--- src/rtl/alu_result_fifo_pkg.sv ---
// Shared ALU types: opcode enum and the packed result record carried through the FIFO.
package alu_result_fifo_pkg;

    typedef enum logic [3:0] {
        OpAdd  = 4'h0,
        OpSub  = 4'h1,
        OpAnd  = 4'h2,
        OpOr   = 4'h3,
        OpXor  = 4'h4,
        OpNot  = 4'h5,
        OpShl  = 4'h6,
        OpShr  = 4'h7,
        OpInc  = 4'h8,
        OpDec  = 4'h9,
        OpPass = 4'hA
    } alu_op_e;

    typedef struct packed {
        logic [15:0] result;
        logic        c_out;
        logic        z_flag;
        logic [3:0]  op_code;
    } alu_res_t;

    localparam int unsigned AluResW = $bits(alu_res_t);

    function automatic alu_res_t pack_res(input logic [15:0] result, input logic c_out,
                                          input logic z_flag, input logic [3:0] op_code);
        alu_res_t r;
        r.result  = result;
        r.c_out   = c_out;
        r.z_flag  = z_flag;
        r.op_code = op_code;
        return r;
    endfunction

endpackage

--- src/rtl/alu_result_ram.sv ---
// Result storage: one synchronous write port, one asynchronous read port.
module alu_result_ram
    import alu_result_fifo_pkg::*;
#(
    parameter int unsigned DEPTH = 8,
    parameter int unsigned AW    = $clog2(DEPTH)
) (
    input  logic          clk,
    input  logic          we_i,
    input  logic [AW-1:0] waddr_i,
    input  alu_res_t      wdata_i,
    input  logic [AW-1:0] raddr_i,
    output alu_res_t      rdata_o
);

    alu_res_t mem_q [DEPTH];

    // Contents are never reset; validity is tracked by the FIFO count.
    always_ff @(posedge clk) begin
        if (we_i) begin
            mem_q[waddr_i] <= wdata_i;
        end
    end

    assign rdata_o = mem_q[raddr_i];

endmodule

--- src/rtl/alu_result_fifo.sv ---
// First-word fall-through FIFO for ALU results with a saturating overflow-attempt counter.
module alu_result_fifo
    import alu_result_fifo_pkg::*;
#(
    parameter int unsigned DEPTH = 8,
    parameter int unsigned CNT_W = $clog2(DEPTH) + 1
) (
    input  logic             clk,
    input  logic             rst,
    input  logic             in_valid,
    output logic             in_ready,
    input  logic [15:0]      in_result,
    input  logic             in_c_out,
    input  logic             in_z_flag,
    input  logic [3:0]       in_op_code,
    output logic             out_valid,
    input  logic             out_ready,
    output logic [15:0]      out_result,
    output logic             out_c_out,
    output logic             out_z_flag,
    output logic [3:0]       out_op_code,
    output logic [CNT_W-1:0] count,
    output logic             full,
    output logic             empty,
    output logic [7:0]       ovf_cnt
);

    localparam int unsigned AW = $clog2(DEPTH);

    logic [AW-1:0]    wr_ptr_q, wr_ptr_d;
    logic [AW-1:0]    rd_ptr_q, rd_ptr_d;
    logic [CNT_W-1:0] count_q, count_d;
    logic [7:0]       ovf_q, ovf_d;
    logic             push, pop;
    alu_res_t         wdata, rdata;

    function automatic logic [AW-1:0] next_ptr(input logic [AW-1:0] p);
        return (p == AW'(DEPTH - 1)) ? '0 : p + 1'b1;
    endfunction

    assign full      = (count_q == CNT_W'(DEPTH));
    assign empty     = (count_q == '0);
    assign in_ready  = !full;
    assign out_valid = !empty;
    assign push      = in_valid && in_ready;
    assign pop       = out_valid && out_ready;

    assign wdata = pack_res(in_result, in_c_out, in_z_flag, in_op_code);

    always_comb begin
        wr_ptr_d = wr_ptr_q;
        rd_ptr_d = rd_ptr_q;
        count_d  = count_q;
        ovf_d    = ovf_q;
        if (push) wr_ptr_d = next_ptr(wr_ptr_q);
        if (pop)  rd_ptr_d = next_ptr(rd_ptr_q);
        unique case ({push, pop})
            2'b10:   count_d = count_q + 1'b1;
            2'b01:   count_d = count_q - 1'b1;
            default: count_d = count_q;
        endcase
        // Rejected push attempts, saturating.
        if (in_valid && full && ovf_q != 8'hFF) ovf_d = ovf_q + 8'd1;
    end

    always_ff @(posedge clk or posedge rst) begin
        if (rst) begin
            wr_ptr_q <= '0;
            rd_ptr_q <= '0;
            count_q  <= '0;
            ovf_q    <= '0;
        end else begin
            wr_ptr_q <= wr_ptr_d;
            rd_ptr_q <= rd_ptr_d;
            count_q  <= count_d;
            ovf_q    <= ovf_d;
        end
    end

    alu_result_ram #(
        .DEPTH (DEPTH),
        .AW    (AW)
    ) u_ram (
        .clk     (clk),
        .we_i    (push),
        .waddr_i (wr_ptr_q),
        .wdata_i (wdata),
        .raddr_i (rd_ptr_q),
        .rdata_o (rdata)
    );

    assign out_result  = rdata.result;
    assign out_c_out   = rdata.c_out;
    assign out_z_flag  = rdata.z_flag;
    assign out_op_code = rdata.op_code;
    assign count       = count_q;
    assign ovf_cnt     = ovf_q;

endmodule

--- config.mk ---
export PLATFORM = ihp-sg13g2
export DESIGN_NAME = alu_result_fifo
export DESIGN_NICKNAME = d
export VERILOG_FILES = /design/src/rtl/alu_result_fifo_pkg.sv /design/src/rtl/alu_result_ram.sv /design/src/rtl/alu_result_fifo.sv
export SDC_FILE = /design/constraint.sdc
export NUM_CORES = 1
export LEC_CHECK = 0
export ABC_AREA = 1
export BUFFER_PORTS_ARGS = -buffer_cell sg13g2_buf_2
export CAP_MARGIN = 20
export CORE_UTILIZATION = 50
export DETAILED_ROUTE_END_ITERATION = 12
export PLACE_DENSITY = 0.7
export SLEW_MARGIN = 20
export SYNTH_ARGS = -nofsm -noshare
export SYNTH_HDL_FRONTEND = slang
export SYNTH_SLANG_ARGS = --single-unit
--- constraint.sdc ---
create_clock -name clk -period 3.8 [get_ports clk]
set_clock_uncertainty 0.1 [all_clocks]
set_input_delay 0.19 -clock clk [delete_from_list [all_inputs] [get_ports clk]]
set_output_delay 0.19 -clock clk [all_outputs]
set_load 0.05 [all_outputs]
Yosys cells after proc, flatten, opt, wreduce, memory -nomap -nowiden
Memory sizes are Yosys's and may differ from the RTL's.
Index checks and enable logic that the tools add are counted.
Widths: inputs -> output; s select.

word-level totals
  flip-flop bits (word level) = 18
  RAM bits = 176
  output and inout port bits = 38
  bits of input ports = 26
  logic and storage cells = 29
  memories = 1

operators by class
  reductions and logical operators = 8
  multiplexer cells = 5
  equal/unequal tests = 6
  add/sub/neg operators = 5

memory list
  memory       words  bits a word  rd ports  clocked after Yosys merged registers in  wr ports  line                  text
  u_ram.mem_q  8      22           1         0                                        1         alu_result_ram.sv:16  alu_res_t mem_q [DEPTH];

operators by type and width
  kind                 number
  $add 8x1->8 const B  1
  $ne 8x8->1 const B   1
  $pmux 4 s2           1
  $add 3x1->3 const B  2
  $eq 3x3->1 const B   2
  $mux 3               2
  $add 4x1->4 const B  1
  $eq 4x4->1 const B   1
  $logic_and 1x1->1    4
  $logic_not 4->1      1
  $sub 4x1->4 const B  1
  $eq 2x1->1 const B   1
  $eq 2x2->1 const B   1
  $logic_not 1->1      2
  $mux 1               2
  $reduce_bool 2->1    1

Logic depth before layout (Yosys ltp)
Gate-level depths: netlist of run 1.

  depth after elaboration = 5
  gate-level depth with buffers = 12
  depth with buffers taken out = 11

Modules after synthesis
From an unflattened synthesis of run 1, not the netlist that was laid out.

unflattened totals
  cell total of the unflattened synthesis = 1242
  area, all modules = 19002.2 um2

modules (own cells, without submodules)
  module           instances  cells each  area an instance (um2)  seq. area each (um2)
  alu_result_ram   1          1150        17405.5                 8622.0
  alu_result_fifo  1          92          1596.6                  881.8

Worst setup path before layout of run 1
Ideal clock, no wire load.

  path type = flip-flop to flip-flop
  start = register count_q[0], in the netlist count[0]
  end = memory u_ram.mem_q[4][10] in the netlist's numbering
  stages on the path, launching flop included = 11
  library setup time = 122 ps
  clock period less this slack = 1700 ps
  setup slack = 2100 ps
  arrival time = 1478 ps
  data required time = 3578 ps
  buffers on the path = 3
  cells stage by stage = dfrbpq_1 -> buf_16 -> nor2_2 -> nand3_1 -> buf_4 -> nand2_2 -> inv_4 -> nand2_2 -> nor3_2 -> buf_8 -> mux2_1

on the way
  cells in the longest elaborated chain, start to end = 5

ends and longest elaborated chain
  what                          line                   text
  start: declaration            alu_result_fifo.sv:32  logic [CNT_W-1:0] count_q, count_d;
  start signal: assignment      alu_result_fifo.sv:75  count_q <= count_d;
  $eq 4x4->1                    alu_result_fifo.sv:41  assign full = (count_q == CNT_W'(DEPTH));
  $logic_not 1->1               alu_result_fifo.sv:43  assign in_ready = !full;
  net in_ready                  alu_result_fifo.sv:11  output logic in_ready,
  $logic_and 1x1->1             alu_result_fifo.sv:45  assign push = in_valid && in_ready;
  $mux 1                        alu_result_ram.sv:20   if (we_i) begin
  $mux 1 (not written as such)  alu_result_ram.sv:21   mem_q[waddr_i] <= wdata_i;
  end: declaration              alu_result_ram.sv:16

The timed path passes the listed nets, and every way through them passes these cells.

Worst setup path after layout of run 1
  start = register rd_ptr_q[1]
  end = output port out_result[12]

on the way
  cells in the longest elaborated chain, start to end = 1

ends and longest elaborated chain
  what                      line                   text
  start: declaration        alu_result_fifo.sv:31  logic [AW-1:0] rd_ptr_q, rd_ptr_d;
  start signal: assignment  alu_result_fifo.sv:74  rd_ptr_q <= rd_ptr_d;
  $mem_v2 8x22              -
  end: declaration          alu_result_fifo.sv:18  output logic [15:0] out_result,

Every way passes these cells.

==> results of run 1 <==
==> repair_timing <==
action,CTS,global route
hold buffers,24,0
hold endpoints to repair,180,0
gates resized for setup,0,0
==> per-layer routing <==
metal	global-route usage (%)	wire, um
Metal5	0	23
Metal4	0.0832	612
Metal3	14.2	13700
Metal2	20.5	15600
==> worst max-delay path by stage <==
stage                            from                  to  slack [ns]  depth (start not counted)
after CTS                 rd_ptr_q[1]      out_result[12]        1.29                          8
after global routing      rd_ptr_q[1]      out_result[12]        1.12                          8
after global placement       count[0]   u_ram.mem_q[7][9]        1.67                          9
final                     rd_ptr_q[1]      out_result[12]        1.29                          8
after floorplan              count[0]  u_ram.mem_q[4][10]        2.10                         10
after detailed placement     count[0]  u_ram.mem_q[7][12]        1.63                          9
==> sequential cells by signal (all words and copies together), names as in the netlist <==
name / count
count: 4
ovf_cnt: 8
rd_ptr_q: 3
u_ram.mem_q: 176
wr_ptr_q: 3
==> cell usage after synthesis, drive strengths merged <==
master / instances / area (um^2)
mux2: 79 / 1440
nor2b: 5 / 45.4
nand2b: 1 / 9.07
tiehi: 1 / 7.26
o21ai: 149 / 1350
xor2: 4 / 58.1
nor2: 17 / 131
a22oi: 26 / 282
a21oi: 45 / 408
buf: 85 / 1070
nand2: 153 / 1120
dfrbpq: 194 / 9500
nand3: 9 / 81.6
a221oi: 32 / 464
nor3: 6 / 68.9
inv: 115 / 637
and2: 1 / 9.07
xnor2: 9 / 131
a21o: 1 / 12.7
nand4: 1 / 10.9
==> cell usage in the layout, fill, tap and decap left out, types with 2 or more instances in the layout <==
cell           count
nand2_1          151
nand2_2            2
buf_8             33
o21ai_1          149
nor2b_1            5
buf_16            16
mux2_2             2
xor2_1             4
mux2_1            77
nor2_1            15
nor3_2             2
buf_2             63
nor2_2             2
inv_4              2
a21oi_1           45
tiehi            176
buf_1             76
nand3_1            9
nor3_1             4
dlygate4sd3_1     24
a221oi_1          32
dfrbpq_1         194
xnor2_1            9
inv_1            115
a22oi_1           26
==> stage by stage <==
| stage | util, % | total power [mW] | cells | hold WS, ns |
|---|---|---|---|---|
| finish | 60.5 | 9.02 | 1237 | 0.0348 |
| global route | 60.5 | 9.47 | 1237 | 0.00864 |
| CTS | 60.5 | 9.06 | 1237 | 0.0126 |
| global placement | 54.7 | 7.10 | 1162 | 0.184 |
| detailed placement | 54.7 | 7.16 | 1162 | 0.189 |
| floorplan | - | 6.46 | 1108 | 0.177 |
==> final cells by class <==
class	instances	area (um^2)
tie cells	176	1280
inverters	115	637
clock buffers	49	1500
fillers	1699	13100
multi-input cells	538	5620
repair buffers	163	1520
clock inverters	2	10.9
flip-flops and latches	194	9500
==> cell families (layout without fill, tap and decap cells) <==
family / Yosys count / in the layout / synth area share, %
flip-flops: 194 / 194 / 56.5
other: 1 / 176 / 0.0431
multiplexers: 79 / 79 / 8.54
buffers and inverters: 200 / 329 / 10.1
AND/OR/NAND/NOR: 193 / 193 / 8.75
XOR/XNOR: 13 / 13 / 1.12
AO/OA/AOI/OAI: 253 / 253 / 15.0
==> power groups by stage <==
stage          registers, mW  clock network [mW]  logic (mW)
6_report                4.49                1.87        2.66
2_1_floorplan           4.46                   0        2.00
5_1_grt                 4.56                1.98        2.94
3_3_place_gp            4.49                   0        2.60
3_5_place_dp            4.51                   0        2.65
4_1_cts                 4.49                1.89        2.68
==> impl_results.md, run 1 <==
* Antenna viol nets, final at 0
* Post-DP HPWL at approximately 22,000 um
* Ant diodes at 0
* Crit. End Element: output port
* Tightest Pin Transition at roughly 0.60 ns
* Synth Cell Area at 0.0168 mm^2
* Worst slew margin at about three quarters
* I/O pin cnt at 64
* Fin crit period at roughly 2.5 ns
* Number of clock buffers inserted by TritonCTS at about 50
* Yosys cell types at 29
* Number of global-route vias before repair at about 7,300
* Place WS at approximately 1.6 ns
* Rows at 48
* DRT Pass-1 Iters at 4
* WP buf/inv at 5
* Max stage delay cell, worst path: buf_1
* Outcome: finished, violations left
* H-tree depth at 5
* Final Setup Violations at 0
* Family with the most delay on the worst path: buffers and inverters
* PortBufs at 63
* Gate Count Post-Synth at around 930
* Worst-Skew Late Latency at around 0.37 ns
* Final TNS setup at 0 ns
* GR Overflow Total at 0
* Post-route worst setup slack at between 1 and 1.5 ns
* Gr usage total at under 10%
* Starting Density at approximately half
* Arr. time, crit path at 2.22 ns
* Leak pwr at around 940 nW
* Clk pwr share at 20.7%
* Syn-to-layout area delta at 19.2%
* Sequential power share at about half
* Register area share after synthesis at 56.5%
* Final wirelength at approximately 30,000 um
* Post-DP Area at approximately 0.018 mm^2
* CP Cell Sequence: nand2_1 -> inv_1 -> buf_1 -> buf_1 -> buf_1 -> a22oi_1 -> a22oi_1 -> buf_2
* Residual DRC at 0
* Tightest Hold Check Type: input port to asynchronous set/reset pin
* Final Cycle Share at roughly two thirds
* Tap Count at 0
* Die area at about 0.048 mm^2
* IR drop worst, VDD at 6.43 mV
* Pwr Density at 450 mW/mm^2
* Crit start category: register
* Die width at roughly 220 um
* Final Hold Viols at 0
* First-pass GRT wire length at 47,900 um
* Post-synthesis register bit count at 194
* Cell mode on critical path: buf_1
* Switch Pwr at 2.65 mW
* Clock Path Buffers at 3
* Reg2reg start: count[0]
* Worst path max stage delay at 0.30 ns
* RSZ-0062 raised after global routing: false
* Core area at around 0.033 mm^2
* Nets@finish at between 1,000 and 1,500
* Required @ worst endpoint at roughly 3.5 ns
* Drt via density at between 5 and 6
* CTS sink cnt at 194
* CP Max Fanout at 8
* Via count at 6,931
* CTS tree: done
* Crit path kind: register to output port
* Final Max Slew Viols at 0
* Reg clk slew, reported paths at roughly 0.030 ns
* Share of layout cells above drive strength 1 at 9.86%
* Root buffer cell: buf_8
* Die Ht at ~220 um
* Worst R2R Setup Slack at 1.64 ns
* Max-fanout violation count at 1
* Internal power component at about 6.4 mW
* Post-route cell area at 0.0201 mm^2
* Pin count of the biggest net entering global routing at 17
* Synth warn at 1
* Post-CTS setup buffer count at 0
* Failing checks: fanout limit
* Net Sw Frac at just under 30%
* Routability cong. at approximately 0.49
* Reg-to-Reg End: u_ram.mem_q[7][9]
* Initial antenna violation count at 0
* Comb pwr share at between 20% and 30%
* Fmax at around 0.4 GHz
* Mean Syn Cell Area at between 15 and 20 um^2
* Max_cap viols at 0
* Worst R2R Path Depth at 9
* WL per Instance at approximately 24 um
* Iter 0 DRT Violations at roughly 300
Power figures use the tool's default switching activity.
==> run 2, diff against run 1 <==
==> constraint.sdc (replaced) <==
create_clock -name clk -period 2.5 [get_ports clk]
set_clock_uncertainty 0.1 [all_clocks]
set_input_delay 0.125 -clock clk [delete_from_list [all_inputs] [get_ports clk]]
set_output_delay 0.125 -clock clk [all_outputs]
set_load 0.05 [all_outputs]
==> impl_results.md, run 2 (synthesized netlist as in run 1, its figures left out) <==
* Layout Cells excl Fill at about 1,200
* Starting Density at roughly half
* Share of layout cells above drive strength 1 at about a tenth
* Reg-to-Reg End: u_ram.mem_q[3][19]
* Via count at around 7,000
* Nets@finish at 1,269
* Family with the most delay on the worst path: buffers and inverters
* First-pass GRT wire length at between 40,000 and 50,000 um
* Tightest Pin Transition at between 0.4 and 0.5 ns
* CTS tree: done
* CTS sink cnt at just under 200
* Crit path kind: register to output port
* RSZ-0062 raised after global routing: false
* Final Max Slew Viols at 0
* Max-fanout violation count at 1
* Max_cap viols at 0
* Worst slew margin at ~80%
* Gr usage total at between 8 and 9%
* Post-route cell area at about 0.020 mm^2
* Core area at 0.0332 mm^2
* Worst path max stage delay at 0.35 ns
* I/O pin cnt at 64
* Fin crit period at approximately 2.1 ns
* Die area at 0.0477 mm^2
* Post-DP Area at between 0.015 and 0.02 mm^2
* Worst Hold Endpoint: ovf_cnt[7]
* Root buffer cell: buf_8
* Post-cts resize count at 0
* Most common cell after layout, fill and taps aside: dfrbpq_1
* Reg2reg start: count[0]
* Outcome: finished, violations left
* WP buf/inv at 3
* Pwr Density at between 600 and 700 mW/mm^2
* Failing checks: fanout limit
* Hold_ws at between 0.15 and 0.2 ns
* Tap Count at 0
* # placed instances at around 1,200
* Max stage delay cell, worst path: nor2_1
* PortBufs at 63
* Biggest register: u_ram.mem_q
* Final Cycle Share at between 80% and 90%
* Worst-Skew Late Latency at between 0.3 and 0.4 ns
* Antenna viol nets, final at 0
* Hold Path Depth at 2
* Ant diodes at 0
* Max FFs per register at ~180
* Syn-to-layout area delta at 19.6%
* Rows at between 40 and 50
* Reg clk slew, reported paths at 0.03 ns
* WL per Instance at 23.7 um
* Fmax at around 0.48 GHz
* Arr. time, crit path at roughly 1.9 ns
* Final wirelength at between 20,000 and 30,000 um
* GR Overflow Total at 0
* Post-DP HPWL at roughly 22,000 um
* Crit. End Element: output port
* Number of global-route vias before repair at slightly above 7,000
* Final Hold Viols at 0
* H-tree depth at 5
* Worst R2R Setup Slack at ~0.63 ns
* Pin count of the biggest net entering global routing at 17
* Iter 0 DRT Violations at ~310
* Clock Path Buffers at 3
* Initial antenna violation count at 0
* Drt via density at ~5.5
* Setup crit start: rd_ptr_q[0]
* IR drop worst, VDD at 19.1 mV
* Final Setup Violations at 0
* CP Max Fanout at 8
* Routability cong. at 0.489
* Required @ worst endpoint at between 2 and 2.5 ns
* Crit start category: register
* Tightest Hold Check Type: register to register
* Worst R2R Path Depth at 8
* Final TNS setup at 0 ns
* CP Cell Sequence: nor2_1 -> buf_2 -> buf_1 -> a22oi_1 -> and2_1 -> a22oi_1 -> buf_2
* DRT Pass-1 Iters at 7
* Hold_sp: ovf_cnt[7]
* Number of clock buffers inserted by TritonCTS at 49
* Leak pwr at 940 nW
* Commonest non-fill, non-tap cells in the layout: dfrbpq_1 (194), tiehi (176), nand2_1 (151)
* Residual DRC at 0
* Die width at about 220 um
* Die Ht at approximately 220 um
==> run 2: timing repair <==
action / CTS / global route
hold buffers: 25 / 0
hold endpoints to repair: 189 / 0
setup buffers: 0 / 0
==> run 2: worst max-delay path by stage <==
| stage | endpoint | slack, ns | depth (start not counted) |
|---|---|---|---|
| after CTS | out_result[3] | 0.38 | 7 |
| after global placement | u_ram.mem_q[3][9] | 0.71 | 8 |
| after detailed placement | u_ram.mem_q[3][9] | 0.64 | 8 |
| after floorplan | u_ram.mem_q[4][10] | 0.80 | 10 |
| after global routing | out_result[3] | 0.22 | 7 |
| final | out_result[3] | 0.41 | 7 |
==> run 2: area by class of cell <==
cell class | count | area [um^2]
clock buffers | 49 | 1500
clock inverters | 2 | 10.9
fillers | 1708 | 13100
inverters | 115 | 637
multi-input cells | 538 | 5620
flip-flops and latches | 194 | 9500
tie cells | 176 | 1280
repair buffers | 169 | 1570
==> run 2: power breakdown <==
group | internal (mW) | switching [mW]
registers | 6.31 | 0.480
clock network | 1.90 | 0.929
logic | 1.48 | 2.59
==> run 2: per-stage QoR <==
stage	power [mW]	setup slack (ns)	util [%]
floorplan	9.82	0.800	-
global placement	10.8	0.705	54.9
detailed placement	10.9	0.642	54.9
CTS	13.8	0.376	60.7
global route	14.4	0.223	60.7
finish	13.7	0.412	60.7
==> run 2: metal layers <==
| metal | routed length [um] | track usage [%] | vias up |
|---|---|---|---|
| Metal5 | 25 | 0 | - |
| Metal4 | 823 | 0 | 2 |
| Metal3 | 13600 | 14.1 | 115 |
| Metal2 | 15000 | 20.4 | 3022 |
| Metal1 | - | - | 3701 |
==> run 2: tightest hold or removal path, cell delays in order, from the launching register on <==
cell	delay, ns
dfrbpq_1	0.18
inv_1	0.04
o21ai_1	0.04
==> run 3, diff against run 2 <==
==> constraint.sdc (replaced) <==
create_clock -name clk -period 2.15 [get_ports clk]
set_clock_uncertainty 0.1 [all_clocks]
set_input_delay 0.1075 -clock clk [delete_from_list [all_inputs] [get_ports clk]]
set_output_delay 0.1075 -clock clk [all_outputs]
set_load 0.05 [all_outputs]
==> impl_results.md, run 3 (synthesized netlist as in run 1, its figures left out) <==
* CP Max Fanout at 8
* Worst path max stage delay at approximately 0.27 ns
* Switch Pwr at between 4 and 5 mW
* Max FFs per register at 176
* RSZ-0062 raised after global routing: false
* Die area at 0.0477 mm^2
* Initial antenna violation count at 0
* Via count at between 6,000 and 7,000
* DRT Pass-1 Iters at 4
* Hold_ws at a little under 0.2 ns
* PortBufs at 63
* Worst-Skew Late Latency at roughly 0.4 ns
* Fin crit period at about 2 ns
* Clk pwr share at around a fifth
* First-pass GRT wire length at 47,400 um
* Internal power component at ~11 mW
* Leak pwr at between 900 and 1000 nW
* Worst slew margin at around 80%
* Antenna viol nets, final at 0
* FF+latch area at approximately 0.0095 mm^2
* Post-route cell area at between 0.02 and 0.025 mm^2
* Tightest Pin Transition at approximately 0.46 ns
* Number of clock buffers inserted by TritonCTS at between 40 and 50
* Max_cap viols at 0
* GR Overflow Total at 0
* Required @ worst endpoint at 1.94 ns
* Pwr Density at 790 mW/mm^2
* Ant diodes at 0
* Final Cycle Share at between 90 and 100%
* CTS tree: done
* Final TNS setup at 0 ns
* Fillers at ~1,700
* IR drop worst, VDD at ~24 mV
* Tap Count at 0
* Net Sw Frac at slightly below 30%
* Number of global-route vias before repair at between 7,000 and 8,000
* Biggest register: u_ram.mem_q
* Clock Path Buffers at 3
* Routability cong. at 0.491
* Multi-input gate area at between 0.005 and 0.006 mm^2
* Post-DP Area at between 0.015 and 0.02 mm^2
* Pin count of the biggest net entering global routing at 17
* Starting Density at about half
* Commonest non-fill, non-tap cells in the layout: dfrbpq_1 (194), tiehi (176), nand2_1 (151)
* Outcome: finished, violations left
* Max-fanout violation count at 1
* Nets@finish at roughly 1,300
* I/O pin cnt at 64
* Share of layout cells above drive strength 1 at roughly 11%
* Die Ht at approximately 220 um
* Sequential power share at roughly half
* Final Hold Viols at 0
* Reg clk slew, reported paths at 0.03 ns
* Arr. time, crit path at 1.74 ns
* Syn-to-layout area delta at 20.4%
* Die width at ~220 um
* Max stage delay cell, worst path: dfrbpq_1
* Cell mode on critical path: buf_2
* Crit. End Element: output port
* Final Setup Violations at 0
* Drt via density at 5.51
* Crit path kind: register to output port
* Crit start category: register
* CP Cell Sequence: nand2_1 -> inv_1 -> buf_1 -> buf_2 -> a221oi_1 -> a22oi_1 -> buf_2
* Final wirelength at between 30,000 and 40,000 um
* CTS sink cnt at about 190
* Core area at between 0.03 and 0.04 mm^2
* Comb pwr share at 29.9%
* Rows at 48
* H-tree depth at 5
* Final Max Slew Viols at 0
* Root buffer cell: buf_8
* Most common cell after layout, fill and taps aside: dfrbpq_1
* WL per Instance at about 24 um
* Fmax at between 0.5 and 0.6 GHz
* Tightest Hold Check Type: register to register
* Failing checks: fanout limit
* Gr usage total at under 10%
* Post-CTS setup buffer count at 0
* Residual DRC at 0
* Iter 0 DRT Violations at between 200 and 300
* Post-DP HPWL at 22,100 um
run 3: cell count changes in the layout (fill, tap and decap cells not counted):
cell | before | now
buf_4 | 0 | 4
buf_1 | 77 | 71
nor2_1 | 15 | 14
nor2_2 | 2 | 3
buf_2 | 67 | 72
buf_8 | 33 | 36
run 3: what timing repair did:
item,CTS,global route
hold buffers,24,1
resized for setup,0,5
endpoints found under the hold margin,184,6
setup endpoints to repair,0,16
run 3: area by class of cell:
class	instances	share of cell area, %
clock buffers	49	7.42
clock inverters	2	0.0537
inverters	115	3.14
multi-input cells	538	27.8
flip-flops and latches	194	46.9
tie cells	176	6.30
repair buffers	175	8.42
run 3: critical path: cells and delay by family (launching register included):
kind | cells | cell delay [ns]
compound gates | 2 | 0.23
buf+inv | 4 | 0.74
flops | 1 | 0.27
simple gates | 1 | 0.10
run 3: worst paths after layout:
kind | startpoint | end | slack (ns) | cells past startpoint
max in group asynchronous | rst | wr_ptr_q[1] | 1.30 | 4
min reg2reg | wr_ptr_q[2] | wr_ptr_q[2] | 0.20 | 1
max | rd_ptr_q[1] | out_result[14] | 0.21 | 7
max reg2reg | count[0] | u_ram.mem_q[5][12] | 0.33 | 10
min | wr_ptr_q[2] | wr_ptr_q[2] | 0.20 | 1
min in group asynchronous | rst | count[2] | 0.39 | 3
run 3: routing by layer:
layer / up-vias / track usage [%] / wire length [um]
Metal1: 3718 / - / -
Metal2: 3058 / 20.7 / 15800
Metal3: 110 / 14.1 / 13800
Metal4: 0 / 0.0924 / 697
Metal5: - / 0 / 0
run 3: power groups by stage:
stage	logic, mW	clock network [mW]	registers (mW)
after CTS	4.80	3.34	7.93
after global placement	4.67	0	7.92
after detailed placement	4.74	0	7.97
final	4.78	3.31	7.92
after global routing	5.27	3.50	8.05
after floorplan	3.53	0	7.88
run 3: per-stage QoR:
| stage | setup slack (ns) | instances | util (%) | power (mW) |
|---|---|---|---|---|
| global placement | 0.442 | 1173 | 55.2 | 12.6 |
| finish | 0.206 | 1249 | 61.1 | 16.0 |
| detailed placement | 0.388 | 1173 | 55.2 | 12.7 |
| CTS | 0.0938 | 1248 | 61.0 | 16.1 |
| floorplan | 0.450 | 1108 | - | 11.4 |
| global route | 0.00643 | 1249 | 61.1 | 16.8 |
